## config.mk

```make
export PLATFORM = ihp-sg13g2
export DESIGN_NAME = fifo_ctrl
export DESIGN_NICKNAME = d
export VERILOG_FILES = /design/src/rtl/fifo_ctrl.sv
export SDC_FILE = /design/constraint.sdc
export NUM_CORES = 1
export LEC_CHECK = 0
export BUFFER_PORTS_ARGS = -buffer_cell sg13g2_buf_4
export CAP_MARGIN = 5
export CORE_MARGIN = 24
export CORE_UTILIZATION = 25
export DETAILED_ROUTE_END_ITERATION = 7
export GPL_ROUTABILITY_DRIVEN = 0
export PLACE_DENSITY_LB_ADDON = 0.25
export SYNTH_ARGS = -nofsm -noshare
export SYNTH_HDL_FRONTEND = slang
export SYNTH_SLANG_ARGS = --single-unit
```

## constraint.sdc

```tcl
create_clock -name clk -period 1.26 [get_ports clk]
set_input_delay 0.315 -clock clk [delete_from_list [all_inputs] [get_ports clk]]
set_output_delay 0.315 -clock clk [all_outputs]
set_load 0.01 [all_outputs]
```

## src/rtl/fifo_ctrl.sv

```systemverilog
// Sequencing controller for the register-file FIFO built from the write/read
// ring-counter address chains. Issues one-cycle advance strobes, tracks occupancy
// and runs a flush (drain) sequence.
// Optional build macro: FIFO_ERR_FLAGS_EN adds sticky overflow/underflow flags
// cleared by err_clr.
module fifo_ctrl #(
  parameter int unsigned DEPTH = 15,
  parameter int unsigned CNT_W = 4
) (
  input  logic             clk,
  input  logic             rst_n,
  input  logic             wr_req,
  input  logic             rd_req,
  input  logic             flush,
`ifdef FIFO_ERR_FLAGS_EN
  input  logic             err_clr,
  output logic             overflow,
  output logic             underflow,
`endif
  output logic             wr_en,
  output logic             rd_en,
  output logic             rd_valid,
  output logic             full,
  output logic             empty,
  output logic             busy,
  output logic [CNT_W-1:0] count,
  output logic [CNT_W-1:0] wr_ptr,
  output logic [CNT_W-1:0] rd_ptr
);

  localparam logic [CNT_W-1:0] DepthC = CNT_W'(DEPTH);
  localparam logic [CNT_W-1:0] LastC  = CNT_W'(DEPTH - 1);
  localparam logic [CNT_W-1:0] OneC   = CNT_W'(1);

  typedef enum logic [0:0] {StRun, StDrain} state_e;

  state_e           state_q, state_d;
  logic [CNT_W-1:0] count_q, count_d;
  logic [CNT_W-1:0] wr_ptr_q, wr_ptr_d;
  logic [CNT_W-1:0] rd_ptr_q, rd_ptr_d;
  logic             rd_valid_q, rd_valid_d;

  // Status decodes from registered count/state only; no push/pop bypass.
  always_comb begin
    full  = (count_q == DepthC);
    empty = (count_q == '0);
    busy  = (state_q == StDrain);
  end

  // Strobe generation and next-state logic.
  always_comb begin
    state_d = state_q;
    wr_en   = 1'b0;
    rd_en   = 1'b0;
    unique case (state_q)
      StRun: begin
        wr_en = wr_req & ~full;
        rd_en = rd_req & ~empty;
        if (flush && !empty) begin
          state_d = StDrain;
        end
      end
      StDrain: begin
        // DRAIN is only entered with count > 0 and left when the last entry goes.
        rd_en = 1'b1;
        if (count_q == OneC) begin
          state_d = StRun;
        end
      end
      default: state_d = StRun;
    endcase
  end

  // Occupancy, pointer mirrors and read-valid pipeline.
  always_comb begin
    count_d = count_q;
    if (wr_en && !rd_en) begin
      count_d = count_q + OneC;
    end else if (rd_en && !wr_en) begin
      count_d = count_q - OneC;
    end
    wr_ptr_d = wr_ptr_q;
    if (wr_en) begin
      wr_ptr_d = (wr_ptr_q == LastC) ? '0 : wr_ptr_q + OneC;
    end
    rd_ptr_d = rd_ptr_q;
    if (rd_en) begin
      rd_ptr_d = (rd_ptr_q == LastC) ? '0 : rd_ptr_q + OneC;
    end
    // Drain reads discard data, so they never raise rd_valid.
    rd_valid_d = rd_en & (state_q == StRun);
  end

  // State registers; rst_n is shared with the address counters to keep them aligned.
  always_ff @(posedge clk or negedge rst_n) begin
    if (!rst_n) begin
      state_q    <= StRun;
      count_q    <= '0;
      wr_ptr_q   <= '0;
      rd_ptr_q   <= '0;
      rd_valid_q <= 1'b0;
    end else begin
      state_q    <= state_d;
      count_q    <= count_d;
      wr_ptr_q   <= wr_ptr_d;
      rd_ptr_q   <= rd_ptr_d;
      rd_valid_q <= rd_valid_d;
    end
  end

  assign count    = count_q;
  assign wr_ptr   = wr_ptr_q;
  assign rd_ptr   = rd_ptr_q;
  assign rd_valid = rd_valid_q;

`ifdef FIFO_ERR_FLAGS_EN
  logic overflow_q, overflow_d;
  logic underflow_q, underflow_d;

  // Sticky error flags; a set condition beats a same-cycle clear.
  always_comb begin
    overflow_d  = err_clr ? 1'b0 : overflow_q;
    underflow_d = err_clr ? 1'b0 : underflow_q;
    if (state_q == StRun && wr_req && full) begin
      overflow_d = 1'b1;
    end
    if (state_q == StRun && rd_req && empty) begin
      underflow_d = 1'b1;
    end
  end

  // Error flag registers.
  always_ff @(posedge clk or negedge rst_n) begin
    if (!rst_n) begin
      overflow_q  <= 1'b0;
      underflow_q <= 1'b0;
    end else begin
      overflow_q  <= overflow_d;
      underflow_q <= underflow_d;
    end
  end

  assign overflow  = overflow_q;
  assign underflow = underflow_q;
`endif

endmodule

```

==> results of run 1 <==
[state kept, by name (all words and copies together), names as in the netlist]
name,flops
count,4
rd_ptr,4
wr_ptr,4
busy,1
rd_valid,1
[logic make-up after synthesis]
family | after synthesis
compound gates | 23
xor+xnor | 3
buf+inv | 11
simple gates | 41
mux | 2
flops | 14
[power by group through the flow]
stage	Combinational, mW	Sequential, mW	Clock (mW)
2_1_floorplan	0.339	1.08	0
3_3_place_gp	0.772	1.05	0
3_5_place_dp	0.776	1.06	0
4_1_cts	0.778	1.05	0.179
5_1_grt	0.879	1.07	0.200
6_report	0.788	1.04	0.172
[cells in the mapped netlist]
cell	count	area share
nand3_1	8	0.050
a21oi_2	2	0.020
nor2_1	6	0.030
or4_2	1	0.011
xnor2_1	3	0.030
a22oi_1	2	0.015
mux2_1	2	0.025
nand2_1	6	0.030
nand4_1	2	0.015
dfrbpq_1	14	0.47
or2_1	4	0.025
nor3_1	5	0.031
inv_4	1	0.0075
or4_1	1	0.010
buf_4	1	0.010
a21oi_1	6	0.038
o21ai_1	11	0.069
nor2b_1	2	0.013
and3_1	2	0.018
and2_1	1	0.0063
inv_1	9	0.034
nand2b_1	3	0.019
a21o_1	2	0.018
[final timing paths]
kind	start	to	slack (ns)
min in group asynchronous	rst_n	wr_ptr[3]	0.35
max in group asynchronous	rst_n	rd_valid	0.71
min reg2reg	count[1]	count[1]	0.29
min	count[1]	count[1]	0.29
max reg2reg	count[0]	count[2]	0.23
max	count[3]	rd_en	0.08
[cell type report]
class | instances | area share
sequential | 14 | 0.368
multi-input combinational | 69 | 0.365
clock buffer | 3 | 0.0233
timing repair buffer | 32 | 0.211
inverter | 10 | 0.0320
[timing repair]
action / 4_1_cts / 5_1_grt
resized for setup: 0 / 2
hold endpoints to repair: 0 / 0
setup buffers: 1 / 3
setup endpoints to repair: 2 / 3
pin swaps: 2 / 3
cloned: 0 / 0
[placed cells by master (no fill, tap or decap), drive strengths merged]
cell,n
nand2,6
nor3,5
o21ai,11
nor2b,2
inv,10
nand2b,3
and2,1
or2,4
mux2,2
or4,2
nand4,2
a22oi,2
nor2,6
buf,35
nand3,8
a21oi,8
and3,2
a21o,2
xnor2,3
dfrbpq,14
[metal layers]
metal / global-route usage / routed length (um)
Metal4: 0 / 24
Metal3: 0.0453 / 1380
Metal5: 0 / 0
Metal2: 0.0632 / 1510
==> impl_metrics.json, run 1 <==
{
  "status": "finished, final reports clean",
  "syn_area_per_cell_um2": 15.4,
  "worst_ep_required_time_ns": 0.94,
  "htreeDepth": 1,
  "path_cells": "or4_2 > a21oi_2 > inv_4 > buf_4",
  "drcViolationCount": 0,
  "clock_latency_ns": 0.17,
  "ff_latch_area_um2": 689,
  "grt_pass1_vias": 768,
  "ant_nets": 0,
  "synth_cells": 94,
  "switching_share": 0.302,
  "die_height_um": 124,
  "p_leak_nw": 229,
  "crit_arrival_ns": 0.87,
  "boundaryPins": 23,
  "nFillCells": 387,
  "cp_num_cells": 4,
  "worst_slack_ns": 0.0771,
  "synth_compound_area_frac": 0.160,
  "final_cells": 128,
  "antenna_found_initial": 0,
  "rows": 19,
  "dieArea_um2": 15400,
  "p_per_area_nw_per_um2": 1070,
  "hold_slack_ns": 0.295,
  "combinationalPowerShare": 0.393,
  "gr-total-overflow": 0,
  "synth_simple_gate_area_frac": 0.259,
  "pwr-share-clk": 0.086,
  "dpl_worst_slack_ns": 0.113,
  "routed_wirelength_um": 2910,
  "relSlewSlack": 0.918,
  "hold_class": "reg2reg",
  "start_util": 0.265,
  "path_buf_inv": 2,
  "clock_path_buffers": 2,
  "totalPowerFinal_mw": 2.00,
  "synth-seq-cells": 14,
  "grt_max_degree": 9,
  "clk_pin_slew_ns": 0.05,
  "grt_pass1_wl_um": 4690,
  "slowest_stage": "or4_2",
  "syn_area_um2": 1440,
  "cts_tree": "done",
  "cp-start-kind": "flip-flop",
  "critPathTopFamily": "simple AND/OR/NAND/NOR gates",
  "finalHoldViolations": 0,
  "initialDrtViolationCount": 51,
  "rr_worst_depth": 5,
  "rsz0062_at_grt": "no",
  "whs_path_depth": 1,
  "critPathKind": "reg2out",
  "setup_viol": 0,
  "tightestPinTransition_ns": 0.206,
  "yosysSeqAreaShare": 0.475,
  "min_period_ns": 1.18,
  "area_delta_synth_final_pct": 29.6,
  "drt-pass1-iter-count": 3,
  "dp_cells": 121,
  "fin_util": 0.344,
  "p_seq_frac": 0.521,
  "placed_area_um2": 1790,
  "drt-wirelength-per-cell_um": 22.7,
  "synth_comb_area_leader": "simple AND/OR/NAND/NOR gates",
  "critPathCaptureType": "output port",
  "die_w_um": 124,
  "muxShareOfSynthArea": 0.0251,
  "multi_input_area_um2": 684,
  "synth_nets": 99,
  "antenna_cells": 0,
  "viasPerCell": 5.80,
  "cap_violations": 0,
  "cts_buffers": 3,
  "synth-xor-area-share": 0.0302,
  "max-vdd-ir-drop_uv": 12900,
  "grt_usage": 0.0266,
  "worst_clock_skew_ns": 0.00296,
  "cp_max_fo": 5,
  "drv_fanout": 0,
  "cts_root_buffer": "buf_4",
  "tns_ns": 0,
  "maxSlewViolCount": 0,
  "finalCritPeriodShare": 0.939,
  "fin_nets": 135,
  "taps": 0,
  "dr_total_vias": 743,
  "cts.sinks": 14,
  "postCtsHoldBufs": 0,
  "fmax_mhz": 845,
  "p_int_mw": 1.40,
  "port_buffers": 22,
  "fp.coreArea_um2": 5450,
  "stdcell_area_um2": 1870,
  "post-dp-hpwl_um": 2370,
  "critical_path.max_stage_delay_ns": 0.25,
  "switching_power_uw": 605,
  "yosys.cell_types.count": 23,
  "yosysWarnings": 1,
  "drive_above_1_share": 0.258
}
No activity file was read; power rests on OpenSTA's default activity.
==> run 2, diff against run 1 <==
--- a/config.mk
+++ b/config.mk
@@ -5,6 +5,7 @@
 export SDC_FILE = /design/constraint.sdc
 export NUM_CORES = 1
 export LEC_CHECK = 0
+export ABC_AREA = 1
 export BUFFER_PORTS_ARGS = -buffer_cell sg13g2_buf_4
 export CAP_MARGIN = 5
 export CORE_MARGIN = 24
==> constraint.sdc (replaced) <==
create_clock -name clk -period 1.3 [get_ports clk]
set_input_delay 0.325 -clock clk [delete_from_list [all_inputs] [get_ports clk]]
set_output_delay 0.325 -clock clk [all_outputs]
set_load 0.01 [all_outputs]
==> run 2 against run 1 <==
Effect of this change:
- core utilization is 1.5 points higher
- routed wire length is 7.5% lower
- sequential power hardly changed
- non-clock buffer count is 2 higher
- highest routed layer unchanged
==> impl_metrics.json, run 2 <==
{
  "path_buf_inv": 2,
  "viasPerCell": 5.21,
  "relSlewSlack": 0.915,
  "cp_max_fo": 5,
  "crit_arrival_ns": 0.87,
  "grt_usage": 0.0265,
  "critPathTopFamily": "simple AND/OR/NAND/NOR gates",
  "finalHoldViolations": 0,
  "path_cells": "nand3_1 > nor2b_2 > nor2b_2 > nand2_2 > inv_1 > buf_4",
  "final_common_cell": "buf_4",
  "critPathCaptureType": "output port",
  "htreeDepth": 1,
  "max-vdd-ir-drop_uv": 6950,
  "rows": 18,
  "drt-pass1-iter-count": 4,
  "cpMostUsedCell": "nor2b_2",
  "yosysSeqAreaShare": 0.521,
  "cap_violations": 0,
  "critPathKind": "reg2out",
  "ant_nets": 0,
  "cp-start-kind": "flip-flop",
  "fin_util": 0.359,
  "drt-wirelength-per-cell_um": 21.7,
  "slowest_stage": "dfrbpq_2",
  "fmax_mhz": 838,
  "grt_pass1_vias": 680,
  "synth_nets": 92,
  "status": "finished, final reports clean",
  "taps": 0,
  "cts_buffers": 3,
  "antenna_found_initial": 0,
  "synth_ff_type": "dfrbpq_1",
  "post-dp-hpwl_um": 2140,
  "grt_pass1_wl_um": 4190,
  "fp.coreArea_um2": 4930,
  "post-synth-top-area-cell": "dfrbpq_1",
  "routed_wirelength_um": 2690,
  "critical_path.max_stage_delay_ns": 0.22,
  "antenna_cells": 0,
  "worst_ep_required_time_ns": 0.98,
  "syn_area_per_cell_um2": 15.1,
  "clk_pin_slew_ns": 0.05,
  "hold_class": "reg2reg",
  "totalPowerFinal_mw": 2.03,
  "syn_area_um2": 1320,
  "drcViolationCount": 0,
  "maxSlewViolCount": 0,
  "finalCritPeriodShare": 0.918,
  "fin_nets": 131,
  "postCtsHoldBufs": 0,
  "setup_viol": 0,
  "p_per_area_nw_per_um2": 1140,
  "mostFrequentLayoutCells": "25 x buf_4, 16 x inv_1, 13 x nand2_1",
  "final_cells": 124,
  "boundaryPins": 23,
  "area_delta_synth_final_pct": 34.6,
  "min_period_ns": 1.19,
  "cts.sinks": 14,
  "p_leak_nw": 202,
  "synth_area_leaders": "dfrbpq_1 52%, nand2_1 7.2%, inv_1 6.6%",
  "gr-total-overflow": 0,
  "tns_ns": 0,
  "dp_cells": 110,
  "drv_fanout": 0,
  "dieArea_um2": 14500,
  "rsz0062_at_grt": "no",
  "start_util": 0.267,
  "dr_total_vias": 646,
  "cts_root_buffer": "buf_4",
  "yosysWarnings": 1,
  "clock_path_buffers": 2,
  "yosys.cell_count.top_type": "inv_1",
  "cts_tree": "done",
  "grt_max_degree": 9,
  "synth_cells": 87,
  "synth_top_area_share": 0.521,
  "die_w_um": 121,
  "tightestPinTransition_ns": 0.212,
  "synthTopCellsByCount": "16 x inv_1, 14 x dfrbpq_1, 13 x nand2_1",
  "drive_above_1_share": 0.323,
  "yosys.cell_types.count": 19,
  "port_buffers": 22,
  "die_height_um": 121,
  "clock_latency_ns": 0.18,
  "worst_clock_skew_ns": 0.00134,
  "initialDrtViolationCount": 33,
  "synth-seq-cells": 14
}
-- run 2: timing repair --
| action | 4_1_cts | 5_1_grt |
|---|---|---|
| resized for setup | 0 | 3 |
| endpoints found under the setup margin | 0 | 2 |
| setup buffers | 0 | 11 |
-- run 2: per-layer routing --
layer | GRT usage | share of wire | wire length, um | vias to the layer above
Metal1 | - | - | - | 361
Metal5 | 0 | 0 | 0 | -
Metal4 | 0 | 0.0030 | 8 | 0
Metal2 | 0.0607 | 0.51 | 1370 | 283
Metal3 | 0.0467 | 0.49 | 1320 | 2
-- run 2: area by class of cell --
cell class	count	area [um2]
multi-input cells	56	535
inverters	17	94.3
repair buffers	34	406
clock buffers	3	43.5
flip-flops and latches	14	691
fillers	348	3160
-- run 2: final timing paths --
| kind | start | end | slack, ns | depth (start not counted) |
|---|---|---|---|---|
| setup / recovery | count[2] | wr_en | 0.11 | 6 |
| max in group asynchronous | rst_n | rd_ptr[2] | 0.66 | 2 |
| hold / removal | count[2] | count[2] | 0.31 | 1 |
| setup reg to reg | count[3] | count[3] | 0.19 | 8 |
| hold reg to reg | count[2] | count[2] | 0.31 | 1 |
| min in group asynchronous | rst_n | busy | 0.37 | 1 |
-- run 2: cells by family (layout without fill, tap and decap cells) --
family	Yosys count	count (layout)	share of synthesized area
AOI/OAI and AO/OA	10	10	0.0758
and+or+nand+nor	42	42	0.287
xor gates and xnor gates	4	4	0.0441
DFF	14	14	0.521
buffers and inverters	17	54	0.0717
-- run 2: per-stage QoR --
| step | hold WS (ns) | area, um2 | worst slack [ns] |
|---|---|---|---|
| finish | 0.310 | 1770 | 0.106 |
| global route | 0.308 | 1770 | 0.0130 |
| CTS | 0.311 | 1690 | 0.00226 |
| detailed placement | 0.303 | 1640 | 0.153 |
| global placement | 0.306 | 1640 | 0.158 |
| floorplan | 0.305 | 1320 | 0.317 |
-- run 2: report_power, final --
part	internal [mW]	switching, mW	total, mW
Clock	0.0853	0.0901	0.176
Combinational	0.450	0.389	0.840
Sequential	0.885	0.126	1.01
==> run 3, diff against run 2 <==
--- a/config.mk
+++ b/config.mk
@@ -8,9 +8,9 @@
 export ABC_AREA = 1
 export BUFFER_PORTS_ARGS = -buffer_cell sg13g2_buf_4
 export CAP_MARGIN = 5
-export CORE_MARGIN = 24
-export CORE_UTILIZATION = 25
+export CORE_AREA = 24 24 87 90
 export DETAILED_ROUTE_END_ITERATION = 7
+export DIE_AREA = 0 0 111 114
 export GPL_ROUTABILITY_DRIVEN = 0
 export PLACE_DENSITY_LB_ADDON = 0.25
 export SYNTH_ARGS = -nofsm -noshare
==> run 3 against run 2 <==
Effect of this change:
- sequential share of layout area rose by 1.0 points
- die area fell by 13%
- highest routed layer unchanged
- critical endpoint is now rd_en
- worst setup slack got worse by 0.026 ns
- largest cell class unchanged
- count of clock-buffer cells in the layout did not move
- sequential cell count did not move
- routed wire length fell by 1.5%
==> impl_metrics.json, run 3 (synthesis results as in run 2) <==
{
  "reg2reg_from": "count[0]",
  "tightestPinTransition_ns": 0.142,
  "drv_fanout": 0,
  "stdcell_area_um2": 1730,
  "mostFrequentLayoutCells": "22 x buf_4, 15 x inv_1, 13 x nand2_1",
  "setup_viol": 0,
  "pwr-share-clk": 0.066,
  "post-dp-hpwl_um": 2120,
  "final_cells": 120,
  "ant_nets": 0,
  "postCtsHoldBufs": 0,
  "cts.sinks": 14,
  "metal2Wirelength_um": 1390,
  "cp-start-kind": "flip-flop",
  "tns_ns": 0,
  "die_height_um": 114,
  "hold_slack_ns": 0.307,
  "path_cells": "nor2_2 > nand2_2 > a21oi_2 > inv_2 > buf_4",
  "route.metal3.wl_um": 1240,
  "clock_latency_ns": 0.18,
  "taps": 0,
  "cts_tree": "done",
  "antenna_cells": 0,
  "p_seq_frac": 0.517,
  "min_period_ns": 1.22,
  "viasPerCell": 5.19,
  "p_leak_nw": 141,
  "critical_path.max_stage_delay_ns": 0.24,
  "switching_power_uw": 600,
  "cp_max_fo": 6,
  "dpl_worst_slack_ns": 0.149,
  "routed_wirelength_um": 2650,
  "dp_cells": 110,
  "initialDrtViolationCount": 41,
  "fin_util": 0.455,
  "final_common_cell": "buf_4",
  "drt-wirelength-per-cell_um": 22.1,
  "port_buffers": 22,
  "grt_max_degree": 9,
  "drt-pass1-iter-count": 4,
  "rsz0062_at_grt": "no",
  "maxSlewViolCount": 0,
  "worstHoldStart": "rd_req",
  "critPathKind": "reg2out",
  "htreeDepth": 1,
  "clock_path_buffers": 2,
  "worst_slack_ns": 0.0804,
  "drive_above_1_share": 0.358,
  "worst_clock_skew_ns": 0.00739,
  "max-vdd-ir-drop_uv": 6410,
  "relSlewSlack": 0.943,
  "p_int_mw": 1.37,
  "finalCritPeriodShare": 0.938,
  "cts_root_buffer": "buf_2",
  "rr_worst_depth": 8,
  "worstSetupStartpoint": "count[0]",
  "die_w_um": 111,
  "boundaryPins": 23,
  "grt_usage": 0.0300,
  "grt_pass1_vias": 649,
  "routed-wl-metal4_um": 31,
  "slowest_stage": "dfrbpq_2",
  "crit_arrival_ns": 0.89,
  "start_util": 0.346,
  "finalHoldViolations": 0,
  "gr-total-overflow": 0,
  "drcViolationCount": 0,
  "endpoint": "rd_en",
  "cts_buffers": 3,
  "dieArea_um2": 12700,
  "critPathCaptureType": "output port",
  "totalPowerFinal_mw": 1.97,
  "switching_share": 0.305,
  "grt_pass1_wl_um": 4100,
  "timing.reg2reg.setup_slack_ns": 0.20,
  "combinationalPowerShare": 0.416,
  "area_delta_synth_final_pct": 31.6,
  "antenna_found_initial": 0,
  "fin_nets": 127,
  "clk_pin_slew_ns": 0.08,
  "dr_total_vias": 623,
  "status": "finished, final reports clean",
  "fmax_mhz": 820,
  "placed_area_um2": 1640,
  "cap_violations": 0,
  "r2r_end": "count[3]",
  "top_layer": "Metal4",
  "hold_class": "in2reg",
  "p_per_area_nw_per_um2": 1140,
  "rows": 16,
  "worst_ep_required_time_ns": 0.98,
  "fp.coreArea_um2": 3800
}
[run 3: layout make-up]
cell class / instances / area (um2)
Fill cell: 231 / 2070
Sequential cell: 14 / 693
Multi-Input combinational cell: 56 / 535
Timing Repair Buffer: 30 / 379
Inverter: 17 / 96.2
Clock buffer: 3 / 27.2
[run 3: worst min-delay path by stage]
stage	end	slack [ns]	depth (start not counted)
floorplan	wr_ptr[3]	0.31	2
global placement	wr_ptr[3]	0.30	2
detailed placement	wr_ptr[3]	0.31	2
CTS	rd_valid	0.30	2
global route	rd_valid	0.29	2
finish	rd_valid	0.31	2
[run 3: metal layers]
layer	GRT usage	vias up
Metal5	0	-
Metal4	0	0
Metal3	0.0512	7
Metal2	0.0713	267
Metal1	-	349
[run 3: power by group through the flow]
| stage | clock, mW | combinational [mW] | sequential [mW] |
|---|---|---|---|
| 6_report | 0.131 | 0.820 | 1.02 |
| 5_1_grt | 0.152 | 0.915 | 1.04 |
| 4_1_cts | 0.140 | 0.804 | 1.02 |
| 3_5_place_dp | 0 | 0.798 | 1.03 |
| 3_3_place_gp | 0 | 0.792 | 1.02 |
| 2_1_floorplan | 0 | 0.388 | 1.03 |
[run 3: critical path, delay by kind of cell (launching register included)]
| kind | cells | cell delay (ns) |
|---|---|---|
| DFF | 1 | 0.24 |
| buffers and inverters | 2 | 0.16 |
| AOI/OAI and AO/OA | 1 | 0.12 |
| and+or+nand+nor | 2 | 0.20 |
[run 3: what timing repair did]
action | in CTS | in global routing
pin swaps | 0 | 2
gates cloned | 0 | 0
gates resized for setup | 3 | 2
endpoints found under the setup margin | 1 | 2
setup buffers | 0 | 7
